<file path="config.mk">
export PLATFORM = ihp-sg13g2
export DESIGN_NAME = program_loader
export DESIGN_NICKNAME = d
export VERILOG_FILES = /design/src/rtl/program_loader.sv
export SDC_FILE = /design/constraint.sdc
export NUM_CORES = 1
export LEC_CHECK = 0
export BUFFER_PORTS_ARGS = -buffer_cell sg13g2_buf_2
export CORE_UTILIZATION = 40
export CTS_CLUSTER_DIAMETER = 100
export DETAILED_ROUTE_END_ITERATION = 7
export GPL_TIMING_DRIVEN = 0
export PLACE_DENSITY_LB_ADDON = 0.25
export SYNTH_ARGS = -nofsm -noshare
export SYNTH_HDL_FRONTEND = slang
export SYNTH_SLANG_ARGS = --single-unit
</file>
<file path="constraint.sdc">
create_clock -name clk -period 1.15 [get_ports clk]
set_input_delay 0 -clock clk [delete_from_list [all_inputs] [get_ports clk]]
set_output_delay 0 -clock clk [all_outputs]
set_load 0.1 [all_outputs]
</file>
<file path="src/rtl/program_loader.sv">
// Byte-stream program loader: packs header/data/checksum frames into 16-bit
// words, writes them to instruction memory and releases run once the XOR checksum matches.
module program_loader #(
  parameter int                ADDR_W    = 8,
  parameter logic [ADDR_W-1:0] BASE_ADDR = '0
) (
  input  logic              clk,
  input  logic              reset,
  input  logic              in_valid,
  input  logic [7:0]        in_data,
  output logic              in_ready,
  output logic              mem_we,
  output logic [ADDR_W-1:0] mem_addr,
  output logic [15:0]       mem_wdata,
  output logic              run,
  output logic              err,
  output logic [8:0]        words_loaded
);

  localparam logic [2:0] S_IDLE  = 3'd0;
  localparam logic [2:0] S_HI    = 3'd1;
  localparam logic [2:0] S_LO    = 3'd2;
  localparam logic [2:0] S_WRITE = 3'd3;
  localparam logic [2:0] S_CSUM  = 3'd4;
  localparam logic [2:0] S_DONE  = 3'd5;
  localparam logic [2:0] S_ERR   = 3'd6;

  logic [2:0]        state;
  logic [8:0]        n_words;
  logic [7:0]        acc;
  logic [7:0]        hi;
  logic [ADDR_W-1:0] widx;
  logic              xfer;

  assign in_ready = (state != S_WRITE);
  assign xfer     = in_valid && in_ready;

  always_ff @(posedge clk or negedge reset) begin
    if (!reset) begin
      state        <= S_IDLE;
      n_words      <= '0;
      acc          <= '0;
      hi           <= '0;
      widx         <= '0;
      mem_we       <= 1'b0;
      mem_addr     <= BASE_ADDR;
      mem_wdata    <= '0;
      run          <= 1'b0;
      err          <= 1'b0;
      words_loaded <= '0;
    end else begin
      mem_we <= 1'b0;
      case (state)
        // DONE and ERR hold their outputs but accept a new header like IDLE.
        S_IDLE, S_DONE, S_ERR: begin
          if (xfer) begin
            n_words      <= (in_data == 8'd0) ? 9'd256 : {1'b0, in_data};
            acc          <= in_data;
            words_loaded <= '0;
            widx         <= '0;
            run          <= 1'b0;
            err          <= 1'b0;
            state        <= S_HI;
          end
        end
        S_HI: begin
          if (xfer) begin
            hi    <= in_data;
            acc   <= acc ^ in_data;
            state <= S_LO;
          end
        end
        S_LO: begin
          if (xfer) begin
            acc       <= acc ^ in_data;
            mem_wdata <= {hi, in_data};
            mem_addr  <= BASE_ADDR + widx;
            mem_we    <= 1'b1;
            state     <= S_WRITE;
          end
        end
        S_WRITE: begin
          words_loaded <= words_loaded + 9'd1;
          widx         <= widx + 1'b1;
          state        <= (words_loaded + 9'd1 == n_words) ? S_CSUM : S_HI;
        end
        S_CSUM: begin
          if (xfer) begin
            if (in_data == acc) begin
              run   <= 1'b1;
              state <= S_DONE;
            end else begin
              err   <= 1'b1;
              state <= S_ERR;
            end
          end
        end
        default: state <= S_IDLE;
      endcase
    end
  end

endmodule

</file>
==> results of run 1 <==
## path summary, 6_finish.rpt
path,to,slack [ns]
min,acc[3]$_DFFE_PN0P_,0.28
min in group asynchronous,state[1]$_DFFE_PN0P_,0.36
max in group asynchronous,mem_we$_DFF_PN0_,0.25
min reg2reg,run$_DFFE_PN0P_,0.29
max,state[2]$_DFFE_PN0P_,-0.05
max reg2reg,state[2]$_DFFE_PN0P_,-0.05
## area by class of cell
type / count / share of cell area
inverter: 6 / 0.004248
clock buffer: 24 / 0.05455
clock inverter: 8 / 0.005366
timing repair buffer: 116 / 0.1648
multi-input combinational: 214 / 0.3110
sequential: 72 / 0.4371
buffer: 10 / 0.02303
## logic make-up (layout without fill, tap and decap cells)
| group | count (synthesis) | after routing | synth area share |
|---|---|---|---|
| mux | 43 | 43 | 0.1282 |
| xor+xnor | 25 | 25 | 0.05816 |
| buf+inv | 20 | 164 | 0.03548 |
| simple gates | 96 | 96 | 0.1358 |
| flops | 72 | 72 | 0.5653 |
| compound gates | 50 | 50 | 0.07705 |
## worst register-to-register path, stage delays in order (launching register included)
cell      delay, ns
dfrbpq_2       0.21
buf_16         0.08
nand3_1        0.09
nor2_2         0.11
buf_2          0.11
and4_1         0.16
a221oi_1       0.06
nor3_2         0.13
a21o_1         0.13
## sequential cells by signal, indices dropped and copies added (netlist names)
signal and count:
acc 8, hi 8, mem_we 1, run 1, err 1, mem_addr 8
state 3, n_words 9, words_loaded 9, mem_wdata 16, widx 8
## per-stage QoR
stage | power, mW | setup WS (ns) | util | TNS [ns]
3_3_place_gp | 8.320 | -0.1008 | 0.4443 | -0.5386
4_1_cts | 10.92 | -0.09516 | 0.5317 | -0.1892
2_1_floorplan | 7.680 | -0.1792 | - | -0.3307
3_5_place_dp | 8.451 | -0.3745 | 0.4558 | -13.20
6_report | 10.90 | -0.04996 | 0.5397 | -0.06933
5_1_grt | 11.39 | -0.1346 | 0.5397 | -0.2814
## timing repair
| action | CTS | global route |
|---|---|---|
| endpoints found under the hold margin | 37 | 0 |
| resized for setup | 50 | 16 |
| setup buffers | 21 | 16 |
| endpoints found under the setup margin | 64 | 51 |
| pin swaps | 15 | 11 |
| hold buffers | 10 | 0 |
## cells in the final DEF, fill, tap and decap left out, types with 2 or more instances in the layout
cell type      count
nand2b_2           2
buf_16             6
dfrbpq_2          11
buf_4              5
buf_2             54
nor2_1            12
nand2_1           28
nor4_1             4
buf_1             49
and4_1             2
dfrbpq_1          61
nor2_2             4
nor2b_2            2
inv_1             13
dlygate4sd3_1     10
nand4_1            5
xor2_1            18
a21oi_1            7
nand3_1            8
xnor2_1            7
nor2b_1            8
o21ai_1           34
and2_1             7
nand3b_1           3
buf_8             26
mux2_1            42
a22oi_1            2
a21o_1             5
nand2_2            2
nand2b_1           6
## where the power goes
| part | internal (mW) | switching, mW |
|---|---|---|
| registers | 4.62 | 0.374 |
| clock network | 1.14 | 0.718 |
| logic | 1.73 | 2.31 |
| total | 7.49 | 3.40 |
## per-layer routing
metal	track usage	wire length [um]
Metal2	0.1607	6097
Metal3	0.1048	5298
Metal4	0	177
Metal5	0	3
==> metrics.md, run 1 <==
| Metric | Value |
|---|---|
| Outcome | finished, violations left |
| Failing checks | fanout limit, setup timing |
| GR Util All Layers | 0.06472 |
| Initial Utilization | 0.4149 |
| Minimum clock period | 1.200 ns |
| Most frequent cells after synthesis | dfrbpq_1, mux2_1, o21ai_1, nand2_1, xor2_1 |
| Input/output buffers | 47 |
| Worst Path Arrival | 1.42 ns |
| Vias in the first global route | 2843 |
| Worst min-delay path class | input pin to flop |
| RR Startpoint | words_loaded[4]$_DFFE_PN0P_ |
| Synth cell types | 29 |
| Required @ worst endpoint | 1.37 ns |
| Top_reg_cell synth | dfrbpq_1 |
| Most common cell in the netlist | dfrbpq_1 |
| Tightest Pin Transition | 0.3707 ns |
| Mapped Cells | 306 |
| Critical-path top delay cell | dfrbpq_2 |
| Post-placement cell count | 377 |
| Kind of cell adding the most delay to the critical path | simple AND/OR/NAND/NOR gates |
| DR iter-0 viols | 128 |
| Crit. Startpoint | words_loaded[4]$_DFFE_PN0P_ |
| Finished Cell Area | 8116 um2 |
| I/O pin total | 48 |
| Chip width | 159.9 um |
| Antenna Nets Post-Route | 0 |
| Cell Area, Synth | 6240 um2 |
| Largest net degree at the start of global routing | 17 |
| Routed wire length | 11.58 mm |
| DRC | 0 |
| CTS Sinks | 72 |
| Die H | 159.9 um |
| Drt pass-1 iters | 4 |
| Crit path largest cell delay | 0.21 ns |
| Fin cells | 450 |
| Flops & latches, synth | 72 |
| Number of max-fanout violations in the final report | 1 |
| Max Fclk | 833.4 MHz |
| Clock Tree Buf Depth | 2 |
| Max_slew headroom | 0.8522 |
| Period Utilization, post-route | 1.043 |
| Synth-to-Final Area Change | 30.07% |
| FILL cells | 814 |
| NumNets Final | 448 |
| Register area | 3547 um2 |
| Synth top area cells | dfrbpq_1, mux2_1, o21ai_1, xor2_1, nand2_1 |
| Largest area contributor in the netlist | dfrbpq_1 |
| Final Hold Slack | 0.2766 ns |
| RePlAce Congestion | 0.4907 |
| Global-route wire length before repair | 18.72 mm |
| LEAKAGE | 494.6 nW |
| Crit Path Category | flop to flop |
| Diode count | 0 |
| Gr ovfl total | 0 |
| Max VDD drop | 0.01447 V |
| Tap cells | 0 |
| CTS tree | built |
| Total CTS buffers | 17 |
| Layout cell share with drive strength beyond 1 | 0.2578 |
| Pins over their slew limit | 0 |
| Unrepaired setup endpoints after global routing | true |
| Clk pin slew, worst setup/hold paths | 0.04 ns |
| Buf/Inv on CP | 2 |
| H-Tree Depth | 4 |
| Post-synthesis sequential area ratio | 0.5653 |
| Core ar. | 15040 um2 |
| Final Hold Vio Count | 0 |
| Post-synth top area share | 0.5653 |
| Final Setup Violations | 2 |
| Root buf cell | buf_4 |
| Die area | 25570 um2 |
| Yosys Warn Count | 1 |
| Cell Pwr Density | 1343 nW/um2 |
| Crit path capture type | flop |
| Routed wire length per instance | 25.73 um |
| Syn_nets | 317 |
| Max_cap viols | 0 |
| Avg Cell Area, Syn | 20.39 um2 |
| Worst skew pair latency | 0.33 ns |
| CP Max Fanout | 4 |
| Post-DP HPWL | 8.161 mm |
| Total number of vias | 2631 |
| Initial antenna violation count | 0 |
| Setup Skew | 0.01004 ns |
| Reg2reg path depth | 8 |
| Critical Path Stages | 8 |
| Vias per cell | 5.847 |
| Crit path cell chain | buf_16 > nand3_1 > nor2_2 > buf_2 > and4_1 > a221oi_1 > nor3_2 > a21o_1 |
| Area occupied by multi-input gates | 2524 um2 |
| Placed cell area | 6855 um2 |
| Fin worst setup slack | -0.04996 ns |
| Min-delay src | in_data[3] |
| Num rows | 32 |
| Hold Crit Depth | 4 |
| Critical Path Start Type | flop |
(Power assumes the default switching activity.)
==> run 2: changes to the inputs <==
--- a/config.mk
+++ b/config.mk
@@ -5,6 +5,7 @@
 export SDC_FILE = /design/constraint.sdc
 export NUM_CORES = 1
 export LEC_CHECK = 0
+export ABC_AREA = 1
 export BUFFER_PORTS_ARGS = -buffer_cell sg13g2_buf_2
 export CORE_UTILIZATION = 40
 export CTS_CLUSTER_DIAMETER = 100
==> run 2 against run 1 <==
The flow still finishes with violations (fanout limit, setup timing). Global-route usage grew 0.51 points. Design area down 2.5%. Synthesized cell count increased by 19%. Maximum frequency fell by 15%. Non-clock buffer count rose by 7. Final cell count up 15%. Combinational power up 17%.
==> metrics.md, run 2 <==
| Metric | Value |
|---|---|
| WL Metal2 | 6.846 mm (was 6.097 mm) |
| Synth top area cells | dfrbpq_1, nand2_1, o21ai_1, xor2_1, nor2_1 (was dfrbpq_1, mux2_1, o21ai_1, xor2_1, nand2_1) |
| Failing checks | fanout limit, setup timing (unchanged) |
| LEAKAGE | 486.7 nW (was 494.6 nW) |
| Tap cells | 0 (unchanged) |
| Avg Cell Area, Syn | 16.62 um2 (was 20.39 um2) |
| Clk pin slew, worst setup/hold paths | 0.04 ns (about the same) |
| Root buf cell | buf_4 (unchanged) |
| Finished Cell Area | 7909 um2 (was 8116 um2) |
| Max VDD drop | 0.02182 V (was 0.01447 V) |
| Vias per cell | 5.776 (was 5.847) |
| Top Registers | mem_wdata (16), n_words (9), words_loaded (9) (unchanged) |
| Critical-path top delay cell | dfrbpq_2 (unchanged) |
| Initial Utilization | 0.4081 (was 0.4149) |
| Flops & latches, synth | 72 (unchanged) |
| Minimum clock period | 1.404 ns (was 1.200 ns) |
| Worst Path Arrival | 1.62 ns (was 1.42 ns) |
| Max_slew headroom | 0.9031 (was 0.8522) |
| Period Utilization, post-route | 1.221 (was 1.043) |
| Crit path cell chain | inv_1 > nor3_2 > nand3_1 > nand2b_1 > nand2_2 > xnor2_1 > nor2_2 > nand3_1 > nand2_1 > nand2_1 > nand2_1 > nand2_1 (was buf_16 > nand3_1 > nor2_2 > buf_2 > and4_1 > a221oi_1 > nor3_2 > a21o_1) |
| Yosys Warn Count | 1 (unchanged) |
| GR Util All Layers | 0.06986 (was 0.06472) |
| Post-placement cell count | 435 (was 377) |
| Global-route wire length before repair | 19.48 mm (was 18.72 mm) |
| Worst min-delay path class | input pin to asynchronous set/reset pin (was input pin to flop) |
| Drt pass-1 iters | 4 (unchanged) |
| Routed wire length | 12.65 mm (was 11.58 mm) |
| Fin worst setup slack | -0.2544 ns (was -0.04996 ns) |
| CTS Sinks | 72 (unchanged) |
| Total power | 11.84 mW (was 10.90 mW) |
| Largest area contributor in the netlist | dfrbpq_1 (unchanged) |
| Pins over their slew limit | 0 (unchanged) |
| Diode count | 0 (unchanged) |
| Input/output buffers | 47 (unchanged) |
| Worst skew pair latency | 0.33 ns (about the same) |
| Final Setup Violations | 23 (was 2) |
| Final Hold Vio Count | 0 (unchanged) |
| H-Tree Depth | 4 (unchanged) |
| Utilization after layout | 0.5321 (was 0.5397) |
| Crit path largest cell delay | 0.20 ns (was 0.21 ns) |
| Layout cell share with drive strength beyond 1 | 0.2563 (was 0.2578) |
| Total CTS buffers | 17 (unchanged) |
| Metal3 routed WL | 5.442 mm (was 5.298 mm) |
| DRC | 0 (unchanged) |
| Post-synth top area share | 0.5815 (was 0.5653) |
| RePlAce Congestion | 0.4836 (was 0.4907) |
| Syn_nets | 376 (was 317) |
| Largest register FFs | 16 (unchanged) |
| I/O pin total | 48 (unchanged) |
| DR iter-0 viols | 223 (was 128) |
| Antenna Nets Post-Route | 0 (unchanged) |
| Mapped Cells | 365 (was 306) |
| Most frequent cells after synthesis | nand2_1, dfrbpq_1, o21ai_1, inv_1, nor2_1 (was dfrbpq_1, mux2_1, o21ai_1, nand2_1, xor2_1) |
| Unrepaired setup endpoints after global routing | true (unchanged) |
| Fin cells | 519 (was 450) |
| Metal4 WL | 358 um (was 177 um) |
| Pre-CTS setup slack | -0.5833 ns (was -0.3745 ns) |
| Most common cell in the netlist | nand2_1 (was dfrbpq_1) |
| Max_cap viols | 0 (unchanged) |
| Largest net degree at the start of global routing | 17 (unchanged) |
| Most frequent cells in the layout | nand2_1, dfrbpq_1, buf_1 (was dfrbpq_1, buf_2, buf_1) |
| Max Fclk | 712.0 MHz (was 833.4 MHz) |
| Chip width | 158.1 um (was 159.9 um) |
| Critical Path Most Common Cell | nand2_1 |
| Die area | 25010 um2 (was 25570 um2) |
| Routed wire length per instance | 24.37 um (was 25.73 um) |
| Top sig layer | Metal4 (was Metal5) |
| Final Hold Slack | 0.05584 ns (was 0.2766 ns) |
| Post-DP HPWL | 8.995 mm (was 8.161 mm) |
| Kind of cell adding the most delay to the critical path | simple AND/OR/NAND/NOR gates (unchanged) |
| Largest reg by FF count | mem_wdata (unchanged) |
| Top_reg_cell synth | dfrbpq_1 (unchanged) |
| Synth-to-Final Area Change | 30.39% (was 30.07%) |
| Initial antenna violation count | 0 (unchanged) |
| Placed cell area | 6666 um2 (was 6855 um2) |
| Core ar. | 14860 um2 (was 15040 um2) |
| NumNets Final | 519 (was 448) |
| Buf/Inv on CP | 1 (was 2) |
| CTS tree | built (unchanged) |
| Setup TNS | -1.598 ns (was -0.06933 ns) |
| Cell Area, Synth | 6066 um2 (was 6240 um2) |
| Post-synthesis sequential area ratio | 0.5815 (was 0.5653) |
| Setup Skew | 0.003922 ns (was 0.01004 ns) |
| Clock Tree Buf Depth | 2 (unchanged) |
| Synth cell types | 25 (was 29) |
| Critical Path Start Type | flop (unchanged) |
| Num rows | 32 (unchanged) |
| Most common cell after layout, fill and taps aside | nand2_1 (was dfrbpq_1) |
| Total number of vias | 2998 (was 2631) |
| Crit path capture type | flop (unchanged) |
| Tightest Pin Transition | 0.2429 ns (was 0.3707 ns) |
| Gr ovfl total | 0 (unchanged) |
| CP Max Fanout | 4 (unchanged) |
| Outcome | finished, violations left (unchanged) |
| Required @ worst endpoint | 1.36 ns (was 1.37 ns) |
| Crit Path Category | flop to flop (unchanged) |
| Cell Pwr Density | 1497 nW/um2 (was 1343 nW/um2) |
| Die H | 158.1 um (was 159.9 um) |
| Vias in the first global route | 3036 (was 2843) |
| Number of max-fanout violations in the final report | 1 (unchanged) |
[run 2: changes by cell type after synthesis, sizes merged, moves of 5 or more]
cell	previous run	this run
a21oi	8	17
and2	8	0
buf	14	9
inv	6	40
mux2	42	8
nand2	30	87
nand3	8	16
nor2	16	32
nor2b	10	4
o21ai	34	41
[run 2: timing repair]
action,in CTS,in global routing
hold buffers,9,0
resized for setup,42,24
endpoints found under the setup margin,62,60
pin swaps,7,11
setup buffers,30,16
hold endpoints to repair,36,0
[run 2: layout make-up]
type                       count  area (um2)
timing repair buffer         124        1208
fill                         821        6955
buffer                         9       107.1
clock buffer                  22       428.2
sequential                    72        3540
clock inverter                 8       43.55
inverter                      40       234.1
multi-input combinational    244        2348
[run 2: logic make-up after synthesis]
| group | count (synthesis) | share of synthesized area |
|---|---|---|
| muxes | 8 | 0.02393 |
| AOI/OAI and AO/OA | 59 | 0.08974 |
| xor gates and xnor gates | 22 | 0.05265 |
| DFF | 72 | 0.5815 |
| buffers and inverters | 49 | 0.04906 |
| and+or+nand+nor | 155 | 0.2031 |
[run 2: final timing paths]
kind                                             start                          end  slack [ns]  cells after the start
max                        words_loaded[2]$_DFFE_PN0P_         state[0]$_DFFE_PN0P_       -0.25                     12
min                                              reset  words_loaded[5]$_DFFE_PN0P_        0.06                      2
max reg2reg                words_loaded[2]$_DFFE_PN0P_         state[0]$_DFFE_PN0P_       -0.25                     12
min reg2reg                    mem_addr[0]$_DFFE_PN0P_      mem_addr[0]$_DFFE_PN0P_        0.29                      2
max in group asynchronous                        reset          widx[0]$_DFFE_PN0P_        0.73                      3
min in group clk                            in_data[1]       n_words[1]$_DFFE_PN0P_        0.26                      4
[run 2: where the power goes]
part | internal [mW] | total, mW | switching, mW
Clock | 1.12 | 1.83 | 0.709
Combinational | 1.50 | 4.74 | 3.24
Sequential | 4.85 | 5.28 | 0.431
[run 2: layer usage]
metal | vias up | global-route usage
Metal2 | 1406 | 0.1765
Metal3 | 63 | 0.1099
Metal1 | 1529 | -
Metal4 | 0 | 0.0003665
Metal5 | - | 0
==> run 3: changes to the inputs <==
==> constraint.sdc (replaced) <==
create_clock -name clk -period 1.15 [get_ports clk]
set_input_delay 0.0575 -clock clk [delete_from_list [all_inputs] [get_ports clk]]
set_output_delay 0.0575 -clock clk [all_outputs]
set_load 0.1 [all_outputs]
==> run 3 against run 2 <==
The run still ends with fanout limit, setup timing unresolved. Sequential share of layout area decreased by 3.0 points. Maximum frequency decreased by 2.7%. Routed wire length increased by 4.3%. Sequential power increased by 0.8%. Worst setup slack got worse by 0.039 ns. Design area increased by 7.1%. Non-clock buffer count increased by 22. Register-to-register slack got worse by 0.04 ns. Flip-flop and latch count unchanged. First-iteration DRC count increased by 0.90%. Via count increased by 2.9%. Largest cell class unchanged. Largest power group is now combinational logic.
==> metrics.md, run 3 (synthesis gave the netlist of run 2 again) <==
| Metric | Value |
|---|---|
| Outcome | finished, violations left (unchanged) |
| Failing checks | fanout limit, setup timing (unchanged) |
| Critical Path Start Type | flop (unchanged) |
| Tightest Pin Transition | 0.2466 ns (was 0.2429 ns) |
| Die area | 25010 um2 (unchanged) |
| Gr ovfl total | 0 (unchanged) |
| CTS tree | built (unchanged) |
| Setup TNS | -1.719 ns (was -1.598 ns) |
| Total number of vias | 3084 (was 2998) |
| CTS Sinks | 72 (unchanged) |
| Final Setup Violations | 32 (was 23) |
| Worst skew pair latency | 0.33 ns (about the same) |
| Max_cap viols | 0 (unchanged) |
| Final Hold Slack | 0.1029 ns (was 0.05584 ns) |
| Drt pass-1 iters | 4 (unchanged) |
| Cell Pwr Density | 1489 nW/um2 (was 1497 nW/um2) |
| Routed wire length per instance | 24.38 um (was 24.37 um) |
| Buf/Inv on CP | 1 (unchanged) |
| Initial Utilization | 0.4081 (unchanged) |
| Root buf cell | buf_4 (unchanged) |
| Clk pin slew, worst setup/hold paths | 0.04 ns (about the same) |
| Initial antenna violation count | 0 (unchanged) |
| LEAKAGE | 464.9 nW (was 486.7 nW) |
| Final Hold Vio Count | 0 (unchanged) |
| Critical-path top delay cell | dfrbpq_2 (unchanged) |
| Unrepaired setup endpoints after global routing | true (unchanged) |
| Largest register FFs | 16 (unchanged) |
| RePlAce Congestion | 0.4836 (unchanged) |
| Max Fclk | 692.8 MHz (was 712.0 MHz) |
| Die H | 158.1 um (unchanged) |
| DR iter-0 viols | 225 (was 223) |
| Fin worst setup slack | -0.2933 ns (was -0.2544 ns) |
| Vias per cell | 5.701 (was 5.776) |
| Routed wire length | 13.19 mm (was 12.65 mm) |
| Minimum clock period | 1.443 ns (was 1.404 ns) |
| Core ar. | 14860 um2 (unchanged) |
| Post-DP HPWL | 8.995 mm (unchanged) |
| Total power | 12.61 mW (was 11.84 mW) |
| Most frequent cells in the layout | buf_1, dfrbpq_1, buf_2 (was nand2_1, dfrbpq_1, buf_1) |
| Crit path cell chain | inv_1 > nor3_2 > nand3_1 > nand2b_1 > nand2_2 > xnor2_1 > nor2_2 > nand3_1 > nand2_1 > nand2_2 > nand2_2 > nand2_2 (was inv_1 > nor3_2 > nand3_1 > nand2b_1 > nand2_2 > xnor2_1 > nor2_2 > nand3_1 > nand2_1 > nand2_1 > nand2_1 > nand2_1) |
| Synth-to-Final Area Change | 39.69% (was 30.39%) |
| DRC | 0 (unchanged) |
| Diode count | 0 (unchanged) |
| Num rows | 32 (unchanged) |
| Critical Path Most Common Cell | nand2_2 (was nand2_1) |
| Antenna Nets Post-Route | 0 (unchanged) |
| NumNets Final | 541 (was 519) |
| GR Util All Layers | 0.07199 (was 0.06986) |
| Worst Path Arrival | 1.66 ns (was 1.62 ns) |
| Required @ worst endpoint | 1.37 ns (was 1.36 ns) |
| Top Registers | mem_wdata (16), n_words (9), words_loaded (9) (unchanged) |
| Total CTS buffers | 17 (unchanged) |
| Tap cells | 0 (unchanged) |
| Kind of cell adding the most delay to the critical path | simple AND/OR/NAND/NOR gates (unchanged) |
| Global-route wire length before repair | 20.04 mm (was 19.48 mm) |
| Most common cell after layout, fill and taps aside | buf_1 (was nand2_1) |
| Crit Path Category | flop to flop (unchanged) |
| Vias in the first global route | 3077 (was 3036) |
| I/O pin total | 48 (unchanged) |
| Setup Skew | 0.004356 ns (was 0.003922 ns) |
| Max_slew headroom | 0.9016 (was 0.9031) |
| Largest net degree at the start of global routing | 17 (unchanged) |
| Crit path capture type | flop (unchanged) |
| Crit path largest cell delay | 0.20 ns (about the same) |
| Max VDD drop | 0.01800 V (was 0.02182 V) |
| Layout cell share with drive strength beyond 1 | 0.3309 (was 0.2563) |
| Largest reg by FF count | mem_wdata (unchanged) |
| Worst min-delay path class | input pin to asynchronous set/reset pin (unchanged) |
| Input/output buffers | 47 (unchanged) |
| H-Tree Depth | 4 (unchanged) |
| Pins over their slew limit | 0 (unchanged) |
| Chip width | 158.1 um (unchanged) |
| Number of max-fanout violations in the final report | 1 (unchanged) |
| Period Utilization, post-route | 1.255 (was 1.221) |
| CP Max Fanout | 4 (unchanged) |
| Clock Tree Buf Depth | 2 (unchanged) |
| Pre-CTS setup slack | -0.5833 ns (unchanged) |
[run 3: changes by cell type in the layout (fill, tap and decap cells not counted), moves of 2 or more]
cell           previous run  this run
nand2_2                  17        37
buf_16                    0         5
nand2_1                  70        50
dlygate4sd3_1             9        11
buf_1                    62        72
buf_8                    25        27
a21oi_2                   2        12
nor2_2                    9        14
a21oi_1                  15         5
buf_2                    55        58
nor2_1                   23        18
[run 3: final timing paths]
path	slack [ns]	startpoint	depth (start not counted)	end
worst max-delay path	-0.29	words_loaded[3]$_DFFE_PN0P_	12	state[0]$_DFFE_PN0P_
worst min-delay path	0.10	reset	2	words_loaded[5]$_DFFE_PN0P_
worst max register to register	-0.29	words_loaded[3]$_DFFE_PN0P_	12	state[0]$_DFFE_PN0P_
worst min register to register	0.29	mem_addr[0]$_DFFE_PN0P_	2	mem_addr[0]$_DFFE_PN0P_
max in group asynchronous	0.68	reset	3	mem_addr[2]$_DFFE_PN0P_
min in group clk	0.10	in_valid	5	run$_DFFE_PN0P_
[run 3: timing repair]
| action | CTS | global route |
|---|---|---|
| endpoints found under the setup margin | 62 | 63 |
| gates resized for setup | 58 | 67 |
| hold endpoints to repair | 26 | 0 |
| setup buffers | 39 | 35 |
| hold buffers | 11 | 0 |
| pin swaps | 11 | 19 |
[run 3: worst register-to-register path: stages, from the launching register on]
cell	delay, ns
dfrbpq_2	0.20
inv_1	0.06
nor3_2	0.14
nand3_1	0.19
nand2b_1	0.11
nand2_2	0.09
xnor2_1	0.12
nor2_2	0.07
nand3_1	0.13
nand2_1	0.08
nand2_2	0.06
nand2_2	0.04
nand2_2	0.04
[run 3: routing by layer]
layer | global-route usage | share of wire | wire length, um | up-vias
Metal1 | - | - | - | 1574
Metal2 | 0.1844 | 0.53 | 6994 | 1423
Metal3 | 0.1116 | 0.43 | 5690 | 83
Metal4 | 0 | 0.037 | 489 | 4
Metal5 | 0 | 0.00099 | 13 | -
[run 3: layout make-up]
| cell class | count | area, um2 |
|---|---|---|
| Clock inverter | 8 | 43.55 |
| Inverter | 40 | 244.9 |
| Sequential cell | 72 | 3542 |
| Multi-Input combinational cell | 244 | 2493 |
| Timing Repair Buffer | 148 | 1609 |
| Fill cell | 779 | 6390 |
| Clock buffer | 22 | 428.2 |
| Buffer | 7 | 112.5 |
[run 3: where the power goes]
group	total, mW	switching (mW)	internal (mW)
clock	1.83	0.711	1.12
combinational	5.47	3.46	2.01
sequential	5.32	0.467	4.85
[run 3: through the flow]
step / utilization / instances / cell area [um2]
final: 0.5701 / 541 / 8473
after global routing: 0.5701 / 541 / 8473
after CTS: 0.5332 / 514 / 7925
after detailed placement: 0.4485 / 435 / 6666
after global placement: 0.4373 / 412 / 6499
after floorplan: - / 365 / 6073
